$ cat src/rtl/alu_cmd_issuer.sv
// Purpose : clocked, flow-controlled front end for the 8-bit combinational ALU.
// Latency : accept at E, pop at E+1, rsp_valid after E+ISSUE_WAIT+1; one result per ISSUE_WAIT+2 cycles.
// Backpr. : cmd_ready = !full of a FIFO_DEPTH command FIFO; a held response stalls issue.
//
// Ports:
//   clk, rst                      clock, synchronous active-high reset
//   cmd_valid/cmd_ready           command stream; cmd_op/cmd_a/cmd_b payload
//   alu_in1/alu_in2/alu_op/alu_rst  registered drive to the ALU
//   alu_out                       ALU result (combinational from the ALU)
//   rsp_valid/rsp_ready           response stream; rsp_data/rsp_op/rsp_err payload
//   busy                          FIFO non-empty or a command in flight
// Optional feature macro: ALU_DIVZERO_GUARD_EN (divide-by-zero commands answered
// locally with 8'hFF and rsp_err=1; without it rsp_err is tied to 0).

// Small generic FIFO: registered count, full/empty derived from it.
// Latency: data written at a push edge is visible at the head after that edge.
// Backpressure: in_rdy = !full; a pop in the same cycle does not raise in_rdy.
module alu_cmd_fifo #(
  parameter int WIDTH = 8,
  parameter int DEPTH = 4
) (
  input  logic             clk,
  input  logic             rst,
  input  logic             in_vld,
  output logic             in_rdy,
  input  logic [WIDTH-1:0] in_dat,
  output logic             out_vld,
  input  logic             out_rdy,
  output logic [WIDTH-1:0] out_dat
);
  localparam int AW = $clog2(DEPTH);
  localparam int CW = AW + 1;

  logic [WIDTH-1:0] mem [DEPTH];
  logic [AW-1:0]    wr_ptr;
  logic [AW-1:0]    rd_ptr;
  logic [CW-1:0]    count;
  logic             push;
  logic             pop;

  assign in_rdy  = (count != CW'(DEPTH));
  assign out_vld = (count != '0);
  assign out_dat = mem[rd_ptr];
  assign push    = in_vld && in_rdy;
  assign pop     = out_vld && out_rdy;

  // DEPTH is a power of two, so pointer overflow is the modulo wrap.
  always_ff @(posedge clk) begin
    if (rst) begin
      wr_ptr <= '0;
      rd_ptr <= '0;
      count  <= '0;
    end else begin
      if (push) wr_ptr <= wr_ptr + 1'b1;
      if (pop)  rd_ptr <= rd_ptr + 1'b1;
      case ({push, pop})
        2'b10:   count <= count + 1'b1;
        2'b01:   count <= count - 1'b1;
        default: count <= count;
      endcase
    end
  end

  always_ff @(posedge clk) begin
    if (push) mem[wr_ptr] <= in_dat;
  end
endmodule

module alu_cmd_issuer #(
  parameter int FIFO_DEPTH = 4,
  parameter int ISSUE_WAIT = 1
) (
  input  logic       clk,
  input  logic       rst,
  input  logic       cmd_valid,
  output logic       cmd_ready,
  input  logic [3:0] cmd_op,
  input  logic [7:0] cmd_a,
  input  logic [7:0] cmd_b,
  output logic [7:0] alu_in1,
  output logic [7:0] alu_in2,
  output logic [3:0] alu_op,
  output logic       alu_rst,
  input  logic [7:0] alu_out,
  output logic       rsp_valid,
  input  logic       rsp_ready,
  output logic [7:0] rsp_data,
  output logic [3:0] rsp_op,
  output logic       rsp_err,
  output logic       busy
);
  typedef struct packed {
    logic [3:0] op;
    logic [7:0] a;
    logic [7:0] b;
  } cmd_t;

  typedef enum logic [1:0] {IDLE, DRIVE, RESP} state_t;

  localparam logic [3:0] LAST_WAIT = 4'(ISSUE_WAIT - 1);

  state_t     state;
  logic [3:0] wait_cnt;
  cmd_t       fifo_in_dat;
  cmd_t       head;
  logic       fifo_out_vld;
  logic       fifo_out_rdy;

  assign fifo_in_dat  = '{op: cmd_op, a: cmd_a, b: cmd_b};
  // The head is consumed only from IDLE; DRIVE and RESP hold the FIFO.
  assign fifo_out_rdy = (state == IDLE);

  alu_cmd_fifo #(
    .WIDTH($bits(cmd_t)),
    .DEPTH(FIFO_DEPTH)
  ) u_fifo (
    .clk    (clk),
    .rst    (rst),
    .in_vld (cmd_valid),
    .in_rdy (cmd_ready),
    .in_dat (fifo_in_dat),
    .out_vld(fifo_out_vld),
    .out_rdy(fifo_out_rdy),
    .out_dat(head)
  );

  assign busy = fifo_out_vld || (state != IDLE);

`ifdef ALU_DIVZERO_GUARD_EN
  logic guard_hit;
  assign guard_hit = (head.op == 4'b0011) && (head.b == 8'h00);
`else
  assign rsp_err = 1'b0;
`endif

  always_ff @(posedge clk) begin
    if (rst) begin
      state     <= IDLE;
      wait_cnt  <= '0;
      alu_in1   <= '0;
      alu_in2   <= '0;
      alu_op    <= '0;
      alu_rst   <= 1'b1;
      rsp_valid <= 1'b0;
      rsp_data  <= '0;
      rsp_op    <= '0;
`ifdef ALU_DIVZERO_GUARD_EN
      rsp_err   <= 1'b0;
`endif
    end else begin
      case (state)
        IDLE: begin
          alu_rst <= 1'b1;
          if (fifo_out_vld) begin
`ifdef ALU_DIVZERO_GUARD_EN
            if (guard_hit) begin
              // Answer locally; the ALU never sees this command.
              rsp_data  <= 8'hFF;
              rsp_op    <= 4'b0011;
              rsp_err   <= 1'b1;
              rsp_valid <= 1'b1;
              state     <= RESP;
            end else begin
`endif
              alu_in1  <= head.a;
              alu_in2  <= head.b;
              alu_op   <= head.op;
              alu_rst  <= 1'b0;
              wait_cnt <= '0;
              state    <= DRIVE;
`ifdef ALU_DIVZERO_GUARD_EN
            end
`endif
          end
        end
        DRIVE: begin
          wait_cnt <= wait_cnt + 1'b1;
          if (wait_cnt == LAST_WAIT) begin
            rsp_data  <= alu_out;
            rsp_op    <= alu_op;
`ifdef ALU_DIVZERO_GUARD_EN
            rsp_err   <= 1'b0;
`endif
            rsp_valid <= 1'b1;
            alu_rst   <= 1'b1;
            state     <= RESP;
          end
        end
        RESP: begin
          if (rsp_ready) begin
            rsp_valid <= 1'b0;
            state     <= IDLE;
          end
        end
        default: state <= IDLE;
      endcase
    end
  end
endmodule

$ cat config.mk
export PLATFORM = ihp-sg13g2
export DESIGN_NAME = alu_cmd_issuer
export DESIGN_NICKNAME = d
export VERILOG_FILES = /design/src/rtl/alu_cmd_issuer.sv
export SDC_FILE = /design/constraint.sdc
export NUM_CORES = 1
export LEC_CHECK = 0
export BUFFER_PORTS_ARGS = -buffer_cell sg13g2_buf_2
export CAP_MARGIN = 20
export CORE_ASPECT_RATIO = 1.75
export CORE_MARGIN = 20
export CORE_UTILIZATION = 42
export CTS_BUF_LIST = sg13g2_buf_8
export DETAILED_ROUTE_END_ITERATION = 7
export PLACE_DENSITY = 0.64
export SLEW_MARGIN = 20
export SYNTH_ARGS = -nofsm -noshare
export SYNTH_HDL_FRONTEND = slang
export SYNTH_HIERARCHICAL = 1
export SYNTH_SLANG_ARGS = --single-unit
$ cat constraint.sdc
create_clock -name clk -period 1.7 [get_ports clk]
set_input_delay 0.34 -clock clk [delete_from_list [all_inputs] [get_ports clk]]
set_output_delay 0.34 -clock clk [all_outputs]
set_load 0.005 [all_outputs]
==> results_tabular.tex, run 1 <==
\begin{tabular}{lr}
\hline
Metric & Value \\
\hline
\multicolumn{2}{l}{\textbf{Status}} \\
Outcome & finished with violations \\
Failing checks & fanout limit \\
\multicolumn{2}{l}{\textbf{Setup path}} \\
Reg2Reg Launch Point & state[0] \\
Arrival time of data at the critical path endpoint & 1.25 ns \\
Depth of the worst register-to-register path & 5 \\
Critical Setup Path Class & reg2out \\
Required arrival time at the worst endpoint & 1.36 ns \\
Critical Path Start Type & register \\
Worst Path Max Fanout & 8 \\
Endpoint kind of the worst setup timing path & output pin \\
Worst reg2reg path endpoint & alu\_in1[5] \\
Worst setup slack for register-to-register paths & 0.39 ns \\
\multicolumn{2}{l}{\textbf{Clocking}} \\
Count of hold-fix buffers inserted at cts & 0 \\
Clock Root Buffer & sg13g2\_buf\_8 \\
Post-CTS setup buffer count & 0 \\
Cts repair resizes & 0 \\
H-Tree Depth & 5 \\
Number of buffers created by CTS & 49 \\
Insertion delay of the later-clocked pin in the worst-skew pair & 0.30 ns \\
CTS sink cnt & 129 \\
Maximum clock insertion buffer count & 3 \\
Clock tree from TritonCTS & done \\
Post-CTS clock slew at the launch and capture registers of the worst setup and hold paths & 0.02 ns \\
\multicolumn{2}{l}{\textbf{Synthesis}} \\
Post-Syn Area & 10980 um2 \\
Syn. warnings & 4 \\
Proportion of synthesized chip area in sequential cells & 57.53\% \\
Distinct cell type count of the synthesized netlist & 38 \\
Number of cells produced by synthesis & 450 \\
Number of storage elements in the synthesis netlist & 129 \\
Avg Synthesized Cell Area & 24.41 um2 \\
Primary FF master, synth & sg13g2\_dfrbpq\_1 \\
\multicolumn{2}{l}{\textbf{STA}} \\
Clock tree skew after final layout & 0.007736 ns \\
Max Slew Vio Count & 0 \\
Final hold viol count & 0 \\
Tmin final & 1.586 ns \\
Unrepaired setup endpoints after global routing & false \\
Final total negative setup slack & 0 ns \\
Maximum clock frequency & 630.5 MHz \\
Final-report setup violation count & 0 \\
Worst slew margin relative to its limit & 85.58\% \\
Max-fanout violation count & 1 \\
Slew @ Worst Pin & 0.3615 ns \\
Period utilisation layout & 93.30\% \\
\multicolumn{2}{l}{\textbf{Die}} \\
Area of the core region & 25350 um2 \\
TAP cells & 0 \\
Die height & 253.9 um \\
Number of primary I/O pins & 69 \\
Starting density of the core & 43.34\% \\
Die Outline Area & 41200 um2 \\
Site Rows & 55 \\
Die W & 162.3 um \\
\multicolumn{2}{l}{\textbf{Power and ir drop}} \\
Peak supply drop & 0.01126 V \\
Leakage power figure & 831.0 nW \\
Power density of the placed cells & 691.9 nW/um2 \\
\multicolumn{2}{l}{\textbf{Place}} \\
HPWL after detailed placement & 13730 um \\
Weighted congestion at the end of routability-driven global placement & 0.5148 \\
Count of buffers from port buffering & 67 \\
\multicolumn{2}{l}{\textbf{Worst hold path}} \\
Hold path startpoint & rst \\
Hold Path Cell Cnt & 2 \\
Worst min path class & in2reg \\
Hold EP & u\_fifo/wr\_ptr[1] \\
\multicolumn{2}{l}{\textbf{Detailed routing}} \\
Length of routed Metal4 wiring & 188 um \\
Metal2 wire length & 10050 um \\
Number of DRC violations after detailed routing & 0 \\
Average wire length per cell after detail routing & 25.80 um \\
Initial detailed-routing violation count & 148 \\
Total Wirelength & 18040 um \\
Via density & 5.484 \\
DRT Pass-1 Iters & 4 \\
Metal3 wirelength from detailed routing & 7792 um \\
Detailed-route via count & 3833 \\
Antenna Violating Nets Remaining & 0 \\
\multicolumn{2}{l}{\textbf{Layout}} \\
Layout-stage area growth over the synthesis result & 22.15\% \\
Layout Nets & 732 \\
Antenna Cells & 0 \\
Share of layout cells above drive strength 1 & 19.89\% \\
Post-Route Utilization & 52.93\% \\
\multicolumn{2}{l}{\textbf{GRT}} \\
Number of global-route vias before repair & 4193 \\
Global routing usage summed across all routing layers & 6.105\% \\
Wire length of the first global-routing pass & 28090 um \\
Largest net degree at the start of global routing & 17 \\
Total congestion overflow & 0 \\
Initial antenna violation count & 0 \\
\multicolumn{2}{l}{\textbf{Job}} \\
\# Max-Cap Violations & 0 \\
\hline
\end{tabular}
[cell usage after synthesis (all sizes together) (3+ instances only)]
master | n | area (um2)
or3 | 3 | 41.73
nor2 | 10 | 72.58
nor4 | 3 | 43.55
inv | 9 | 61.69
nor2b | 34 | 315.7
buf | 34 | 564.3
dfrbpq | 129 | 6320
mux4 | 20 | 762.0
mux2 | 95 | 1727
o21ai | 28 | 254.0
nand2b | 6 | 54.43
a21oi | 28 | 254.0
a22oi | 3 | 32.55
nand3 | 24 | 217.7
nand2 | 6 | 43.55
[cells in the final DEF, fill, tap and decap left out, types with 2 or more instances in the layout]
cell type          n
sg13g2_a21oi_1    28
sg13g2_a221oi_1    2
sg13g2_a22oi_1     3
sg13g2_buf_1      29
sg13g2_buf_2      76
sg13g2_buf_8      49
sg13g2_dfrbpq_1  129
sg13g2_inv_1       9
sg13g2_mux2_1     93
sg13g2_mux2_2      2
sg13g2_mux4_1     20
sg13g2_nand2_1     6
sg13g2_nand2b_1    6
sg13g2_nand3_1    24
sg13g2_nor2_1     10
sg13g2_nor2b_1    32
sg13g2_nor2b_2     2
sg13g2_nor3_2      2
sg13g2_nor4_1      2
sg13g2_o21ai_1    28
sg13g2_or3_2       2
sg13g2_tiehi     129
sg13g2_xor2_1      2
[state kept, by name, indices dropped and copies added (netlist names), named ones only]
| name | count |
|---|---|
| u_fifo/mem | 80 |
| alu_in1 | 8 |
| alu_in2 | 8 |
| rsp_data | 8 |
| alu_op | 4 |
| rsp_op | 4 |
| wait_cnt | 4 |
| u_fifo/count | 3 |
| state | 2 |
| u_fifo/rd_ptr | 2 |
| u_fifo/wr_ptr | 2 |
| alu_rst | 1 |
| rsp_valid | 1 |
[power by group]
group | switching, mW | total, mW | internal [mW]
registers | 0.243 | 5.22 | 4.98
clock network | 0.966 | 3.07 | 2.10
logic | 0.380 | 0.995 | 0.615
[cell type report]
cell class / count / area [um2]
Clock inverter: 1 / 5.443
Tie cell: 130 / 943.5
Inverter: 9 / 61.69
Timing Repair Buffer: 106 / 914.5
Multi-Input combinational cell: 275 / 4017
Sequential cell: 129 / 6320
Fill cell: 1371 / 11930
Clock buffer: 49 / 1156
[worst max-delay path, cell delays in order (launching register included)]
cell and delay [ns]:
sg13g2_dfrbpq_1 0.24, sg13g2_or2_1 0.28, sg13g2_inv_8 0.06, sg13g2_buf_1 0.19
sg13g2_nand2_1 0.09, sg13g2_buf_2 0.09
[how the worst max path moves through the flow]
stage | startpoint | depth (start not counted) | endpoint | slack, ns
final | state[0] | 5 | busy | 0.11
after global routing | state[0] | 5 | busy | 0.03
after CTS | state[0] | 5 | busy | 0.1
after detailed placement | cmd_valid | 5 | u_fifo/mem[2][12] | 0.34
after global placement | cmd_valid | 4 | u_fifo/mem[3][15] | 0.37
after floorplan | state[1] | 10 | u_fifo/count[1] | 0.49
[through the flow]
stage          setup WS (ns)  std cells  hold WS, ns  power [mW]  cell area [um2]
2_1_floorplan         0.4934        577       0.2881       5.994            11910
3_3_place_gp          0.3734        649       0.2921       6.198            12260
3_5_place_dp          0.3395        649       0.2959       6.251            12260
4_1_cts              0.09975        699       0.2252       9.339            13420
5_1_grt              0.02900        699       0.2273       9.620            13420
6_report              0.1139        699       0.2393       9.284            13420
[per-layer routing]
metal   share of wire (%)  up-vias  GRT usage (%)
Metal1                  -     2112              -
Metal2                 56     1673          15.80
Metal3                 43       44          9.263
Metal4                1.0        4        0.07639
Metal5              0.011        -              0
[kinds of logic (layout without fill, tap and decap cells)]
kind of cell | after synthesis | in the layout | share of synthesized area [%]
xor gates and xnor gates | 3 | 3 | 0.3964
buffers and inverters | 43 | 165 | 5.699
DFF | 129 | 129 | 57.53
muxes | 115 | 115 | 22.66
other | 3 | 130 | 0.1982
AOI/OAI and AO/OA | 62 | 62 | 5.301
and+or+nand+nor | 95 | 95 | 8.210
(Power assumes the default switching activity.)
==> run 2: changes to the inputs <==
--- a/config.mk
+++ b/config.mk
@@ -10,8 +10,8 @@
 export CORE_ASPECT_RATIO = 1.75
 export CORE_MARGIN = 20
 export CORE_UTILIZATION = 42
-export CTS_BUF_LIST = sg13g2_buf_8
 export DETAILED_ROUTE_END_ITERATION = 7
+export GPL_TIMING_DRIVEN = 1
 export PLACE_DENSITY = 0.64
 export SLEW_MARGIN = 20
 export SYNTH_ARGS = -nofsm -noshare
==> constraint.sdc (replaced) <==
create_clock -name clk -period 1.55 [get_ports clk]
set_input_delay 0.31 -clock clk [delete_from_list [all_inputs] [get_ports clk]]
set_output_delay 0.31 -clock clk [all_outputs]
set_load 0.005 [all_outputs]
==> run 2 against run 1 <==
Effect of this change:
- the run still ends with fanout limit unresolved
- global-route usage up 0.15 points
- power up 20%
- routed wire length up 2.1%
- final cell count up 0.43%
- combinational power up 13%
- die area unchanged
- core utilization up 1.8 points
- final area up 3.4%
- highest routed layer is now Metal4
==> results_tabular.tex, run 2 (synthesized netlist as in run 1, its figures left out) <==
\begin{tabular}{lr}
\hline
Metric & Value \\
\hline
\multicolumn{2}{l}{\textbf{Status}} \\
Outcome & finished with violations \\
Failing checks & fanout limit \\
\multicolumn{2}{l}{\textbf{Die}} \\
Area of the core region & 25350 um2 \\
Die Outline Area & 41200 um2 \\
Site Rows & 55 \\
TAP cells & 0 \\
Die W & 162.3 um \\
Starting density of the core & 43.34\% \\
Die height & 253.9 um \\
Number of primary I/O pins & 69 \\
\multicolumn{2}{l}{\textbf{STA}} \\
Max Slew Vio Count & 0 \\
Final hold viol count & 0 \\
Tmin final & 1.440 ns \\
Min setup slack post-route & 0.1097 ns \\
Worst slew margin relative to its limit & 84.43\% \\
Final-report setup violation count & 0 \\
Clock tree skew after final layout & 0.01323 ns \\
Maximum clock frequency & 694.3 MHz \\
Unrepaired setup endpoints after global routing & false \\
Slew @ Worst Pin & 0.3903 ns \\
Period utilisation layout & 92.92\% \\
Hold slack & 0.1612 ns \\
Final total negative setup slack & 0 ns \\
Max-fanout violation count & 1 \\
\multicolumn{2}{l}{\textbf{Layout}} \\
Non-Filler Cell Area, Final & 13870 um2 \\
Commonest non-fill, non-tap cells in the layout & sg13g2\_dfrbpq\_1 (129), sg13g2\_tiehi (129), sg13g2\_mux2\_1 (93) \\
Max FFs per register & 80 \\
Share of layout cells above drive strength 1 & 20.94\% \\
Layout Nets & 735 \\
Most flops, register & u\_fifo/mem \\
Antenna Cells & 0 \\
Post-Route Utilization & 54.74\% \\
Layout-stage area growth over the synthesis result & 26.31\% \\
\multicolumn{2}{l}{\textbf{Detailed routing}} \\
Average wire length per cell after detail routing & 26.24 um \\
DRT Pass-1 Iters & 4 \\
Initial detailed-routing violation count & 152 \\
Antenna Violating Nets Remaining & 0 \\
Via density & 5.433 \\
Detailed-route via count & 3814 \\
Number of DRC violations after detailed routing & 0 \\
Total Wirelength & 18420 um \\
\multicolumn{2}{l}{\textbf{Clocking}} \\
Post-CTS clock slew at the launch and capture registers of the worst setup and hold paths & 0.02 ns \\
Clock Root Buffer & sg13g2\_buf\_8 \\
Post-CTS setup buffer count & 0 \\
Count of hold-fix buffers inserted at cts & 0 \\
Cts repair resizes & 0 \\
Clock tree from TritonCTS & done \\
Maximum clock insertion buffer count & 3 \\
CTS sink cnt & 129 \\
H-Tree Depth & 5 \\
Number of buffers created by CTS & 49 \\
Insertion delay of the later-clocked pin in the worst-skew pair & 0.37 ns \\
\multicolumn{2}{l}{\textbf{GRT}} \\
Wire length of the first global-routing pass & 28970 um \\
Global routing usage summed across all routing layers & 6.251\% \\
Largest net degree at the start of global routing & 17 \\
Number of global-route vias before repair & 4216 \\
Total congestion overflow & 0 \\
Initial antenna violation count & 0 \\
\multicolumn{2}{l}{\textbf{Power and ir drop}} \\
Peak supply drop & 0.01385 V \\
Leakage power figure & 818.5 nW \\
Power density of the placed cells & 800.3 nW/um2 \\
\multicolumn{2}{l}{\textbf{Worst hold path}} \\
Worst min path class & in2reg \\
\multicolumn{2}{l}{\textbf{Setup path}} \\
Worst setup slack for register-to-register paths & 0.18 ns \\
Required arrival time at the worst endpoint & 1.24 ns \\
Critical Setup Path Class & reg2out \\
Arrival time of data at the critical path endpoint & 1.13 ns \\
Endpoint kind of the worst setup timing path & output pin \\
Critical Path Start Type & register \\
Worst Path Max Fanout & 8 \\
\multicolumn{2}{l}{\textbf{Place}} \\
Weighted congestion at the end of routability-driven global placement & 0.5148 \\
Placement-stage cell area & 12360 um2 \\
Post-Place Setup Slack & 0.1047 ns \\
HPWL after detailed placement & 14020 um \\
Count of buffers from port buffering & 67 \\
\multicolumn{2}{l}{\textbf{Job}} \\
\# Max-Cap Violations & 0 \\
\hline
\end{tabular}
[run 2: cell types whose count changed in the layout (fill, tap and decap cells not counted)]
cell and delta:
sg13g2_inv_2 +1, sg13g2_buf_2 +1, sg13g2_buf_8 -11, sg13g2_or2_1 -1
sg13g2_or2_2 +1, sg13g2_inv_1 -1, sg13g2_buf_16 +16, sg13g2_buf_1 -3
[run 2: worst max-delay path, stage by stage, from the launching register on]
cell and delay, ns:
sg13g2_dfrbpq_1 0.23, sg13g2_or2_2 0.22, sg13g2_inv_8 0.05, sg13g2_buf_2 0.12
sg13g2_nand2_1 0.06, sg13g2_buf_2 0.09
[run 2: final timing paths]
path | startpoint | to | depth (start not counted)
max reg2reg | u_fifo/count[0] | u_fifo/mem[0][19] | 5
min | cmd_b[5] | u_fifo/mem[1][5] | 2
min reg2reg | alu_in2[0] | alu_in2[0] | 2
max | state[0] | busy | 5
[run 2: through the flow]
stage,power (mW),instances
after floorplan,6.574,577
after global placement,6.822,652
after detailed placement,6.885,652
after CTS,11.17,702
after global routing,11.49,702
final,11.10,702
[run 2: power by group]
group	switching (mW)	internal [mW]	total [mW]
logic	0.427	0.696	1.12
registers	0.263	5.46	5.72
clock network	1.21	3.05	4.26
[run 2: final cells by class]
cell class	count	area (um2)
repair buffers	109	1020
clock buffers	49	1504
clock inverters	1	5.443
tie cells	130	943.5
fillers	1334	11470
flip-flops and latches	129	6320
multi-input cells	275	4019
inverters	9	63.50
[run 2: per-layer routing]
| metal | wire length, um | GRT usage (%) | vias to the layer above |
|---|---|---|---|
| Metal1 | - | - | 2111 |
| Metal2 | 10370 | 16.38 | 1669 |
| Metal3 | 7867 | 9.391 | 34 |
| Metal4 | 180 | 0 | 0 |
| Metal5 | 0 | 0 | - |
==> run 3: changes to the inputs <==
--- a/config.mk
+++ b/config.mk
@@ -13,6 +13,7 @@
 export DETAILED_ROUTE_END_ITERATION = 7
 export GPL_TIMING_DRIVEN = 1
 export PLACE_DENSITY = 0.64
+export REMOVE_ABC_BUFFERS = 1
 export SLEW_MARGIN = 20
 export SYNTH_ARGS = -nofsm -noshare
 export SYNTH_HDL_FRONTEND = slang
==> run 3 against run 2 <==
Effect of this change:
- the run still ends with fanout limit unresolved
- via count grew 4.4%
- first-iteration DRC count grew 9.2%
- routed wire length grew 8.6%
- clock power is essentially flat
- final area grew 0.25%
- sequential share of layout area shrank 0.11 points
- clock skew shrank 0.0073 ns
- sequential cell count is the same
- non-clock buffer count grew 5
- critical endpoint unchanged
- largest cell class unchanged
- highest routed layer is now Metal5
==> results_tabular.tex, run 3 (synthesized netlist as in run 1, its figures left out) <==
\begin{tabular}{lr}
\hline
Metric & Value \\
\hline
\multicolumn{2}{l}{\textbf{Status}} \\
Outcome & finished with violations \\
Failing checks & fanout limit \\
\multicolumn{2}{l}{\textbf{STA}} \\
Slew @ Worst Pin & 0.3775 ns \\
Max Slew Vio Count & 0 \\
Clock tree skew after final layout & 0.005967 ns \\
Final hold viol count & 0 \\
Final-report setup violation count & 0 \\
Hold slack & 0.1615 ns \\
Worst slew margin relative to its limit & 84.95\% \\
Tmin final & 1.446 ns \\
Min setup slack post-route & 0.1044 ns \\
Maximum clock frequency & 691.8 MHz \\
Unrepaired setup endpoints after global routing & false \\
Period utilisation layout & 93.26\% \\
Max-fanout violation count & 1 \\
\multicolumn{2}{l}{\textbf{Layout}} \\
Share of layout cells above drive strength 1 & 21.22\% \\
Most flops, register & u\_fifo/mem \\
Final cell count without fillers & 707 \\
Max FFs per register & 80 \\
Number of filler instances in the final layout & 1321 \\
Non-Filler Cell Area, Final & 13910 um2 \\
Area taken by flip-flops and latches & 6320 um2 \\
Layout Nets & 740 \\
Antenna Cells & 0 \\
Layout-stage area growth over the synthesis result & 26.63\% \\
Commonest non-fill, non-tap cells in the layout & sg13g2\_dfrbpq\_1 (129), sg13g2\_tiehi (129), sg13g2\_mux2\_1 (93) \\
Area of the multi-input gates & 4019 um2 \\
\multicolumn{2}{l}{\textbf{Detailed routing}} \\
DRT Pass-1 Iters & 5 \\
Detailed-route via count & 3982 \\
Antenna Violating Nets Remaining & 0 \\
Length of routed Metal4 wiring & 439 um \\
Number of DRC violations after detailed routing & 0 \\
Average wire length per cell after detail routing & 28.30 um \\
Metal3 wirelength from detailed routing & 7944 um \\
Via density & 5.632 \\
Initial detailed-routing violation count & 166 \\
Top sig layer & Metal5 \\
Metal2 wire length & 11620 um \\
Total Wirelength & 20010 um \\
\multicolumn{2}{l}{\textbf{Place}} \\
HPWL after detailed placement & 15220 um \\
Weighted congestion at the end of routability-driven global placement & 0.5096 \\
Count of buffers from port buffering & 67 \\
Placement-stage cell area & 12380 um2 \\
Post-Place Setup Slack & 0.2079 ns \\
Number of cells after detailed placement & 655 \\
\multicolumn{2}{l}{\textbf{Worst hold path}} \\
Worst min path class & in2reg \\
\multicolumn{2}{l}{\textbf{Setup path}} \\
Arrival time of data at the critical path endpoint & 1.14 ns \\
Endpoint kind of the worst setup timing path & output pin \\
Critical Setup Path Class & reg2out \\
Worst Path Max Fanout & 8 \\
Critical Path Start Type & register \\
Required arrival time at the worst endpoint & 1.24 ns \\
Worst setup slack for register-to-register paths & 0.17 ns \\
\multicolumn{2}{l}{\textbf{Power and ir drop}} \\
Peak supply drop & 0.008699 V \\
Leakage power figure & 818.4 nW \\
Power density of the placed cells & 800.1 nW/um2 \\
Tot Pwr & 11.13 mW \\
\multicolumn{2}{l}{\textbf{Clocking}} \\
Clock tree from TritonCTS & done \\
Count of hold-fix buffers inserted at cts & 0 \\
CTS sink cnt & 129 \\
Number of buffers created by CTS & 49 \\
H-Tree Depth & 5 \\
Maximum clock insertion buffer count & 3 \\
Insertion delay of the later-clocked pin in the worst-skew pair & 0.36 ns \\
Post-CTS clock slew at the launch and capture registers of the worst setup and hold paths & 0.02 ns \\
Clock Root Buffer & sg13g2\_buf\_8 \\
\multicolumn{2}{l}{\textbf{Die}} \\
Site Rows & 55 \\
Starting density of the core & 43.34\% \\
Die W & 162.3 um \\
Die Outline Area & 41200 um2 \\
TAP cells & 0 \\
Number of primary I/O pins & 69 \\
Die height & 253.9 um \\
Area of the core region & 25350 um2 \\
\multicolumn{2}{l}{\textbf{GRT}} \\
Wire length of the first global-routing pass & 31120 um \\
Total congestion overflow & 0 \\
Global routing usage summed across all routing layers & 6.741\% \\
Largest net degree at the start of global routing & 17 \\
Number of global-route vias before repair & 4385 \\
Initial antenna violation count & 0 \\
\multicolumn{2}{l}{\textbf{Job}} \\
\# Max-Cap Violations & 0 \\
\hline
\end{tabular}
## run 3: cell types whose count changed in the layout (fill, tap and decap cells not counted)
cell,previous run,this run
sg13g2_buf_1,26,28
sg13g2_buf_2,77,78
sg13g2_buf_4,1,5
sg13g2_buf_8,38,36
## run 3: power by group
group          internal [mW]  total [mW]  switching (mW)
Combinational          0.694        1.14           0.445
Sequential              5.46        5.73           0.274
Clock                   3.05        4.26            1.20
Total                   9.21        11.1            1.92
## run 3: worst max-delay path: stages (launching register included)
cell and delay [ns]:
sg13g2_dfrbpq_1 0.23, sg13g2_or2_2 0.20, sg13g2_inv_8 0.04, sg13g2_buf_4 0.11, sg13g2_nand2_1 0.09, sg13g2_buf_2 0.10
## run 3: cell type report
type	instances	area share, %
Tie cell	130	6.783
Inverter	9	0.4566
Sequential cell	129	45.43
Multi-Input combinational cell	275	28.89
Clock inverter	1	0.03913
Clock buffer	49	10.81
Timing Repair Buffer	114	7.579
## run 3: routing by layer
layer	vias to the layer above	track usage (%)
Metal1	2122	-
Metal2	1793	18.47
Metal3	63	9.476
Metal4	4	0.02182
Metal5	-	0
## run 3: worst paths after layout
kind                                 startpoint               end  depth (start not counted)
worst max-delay path                   state[0]              busy                          5
worst min-delay path                   cmd_b[3]  u_fifo/mem[2][3]                          2
worst max register to register  u_fifo/count[2]  u_fifo/rd_ptr[0]                          7
worst min register to register       alu_in2[0]        alu_in2[0]                          2
## run 3: through the flow
step	utilization, %	setup TNS (ns)
global placement	48.85	0
detailed placement	48.85	0
global route	54.87	0
floorplan	-	-1.698
CTS	54.87	0
finish	54.87	0
## run 3: timing repair
item,CTS,global route
pin swaps,2,0
endpoints found under the setup margin,1,1
resized for setup,1,1
setup buffers,2,0
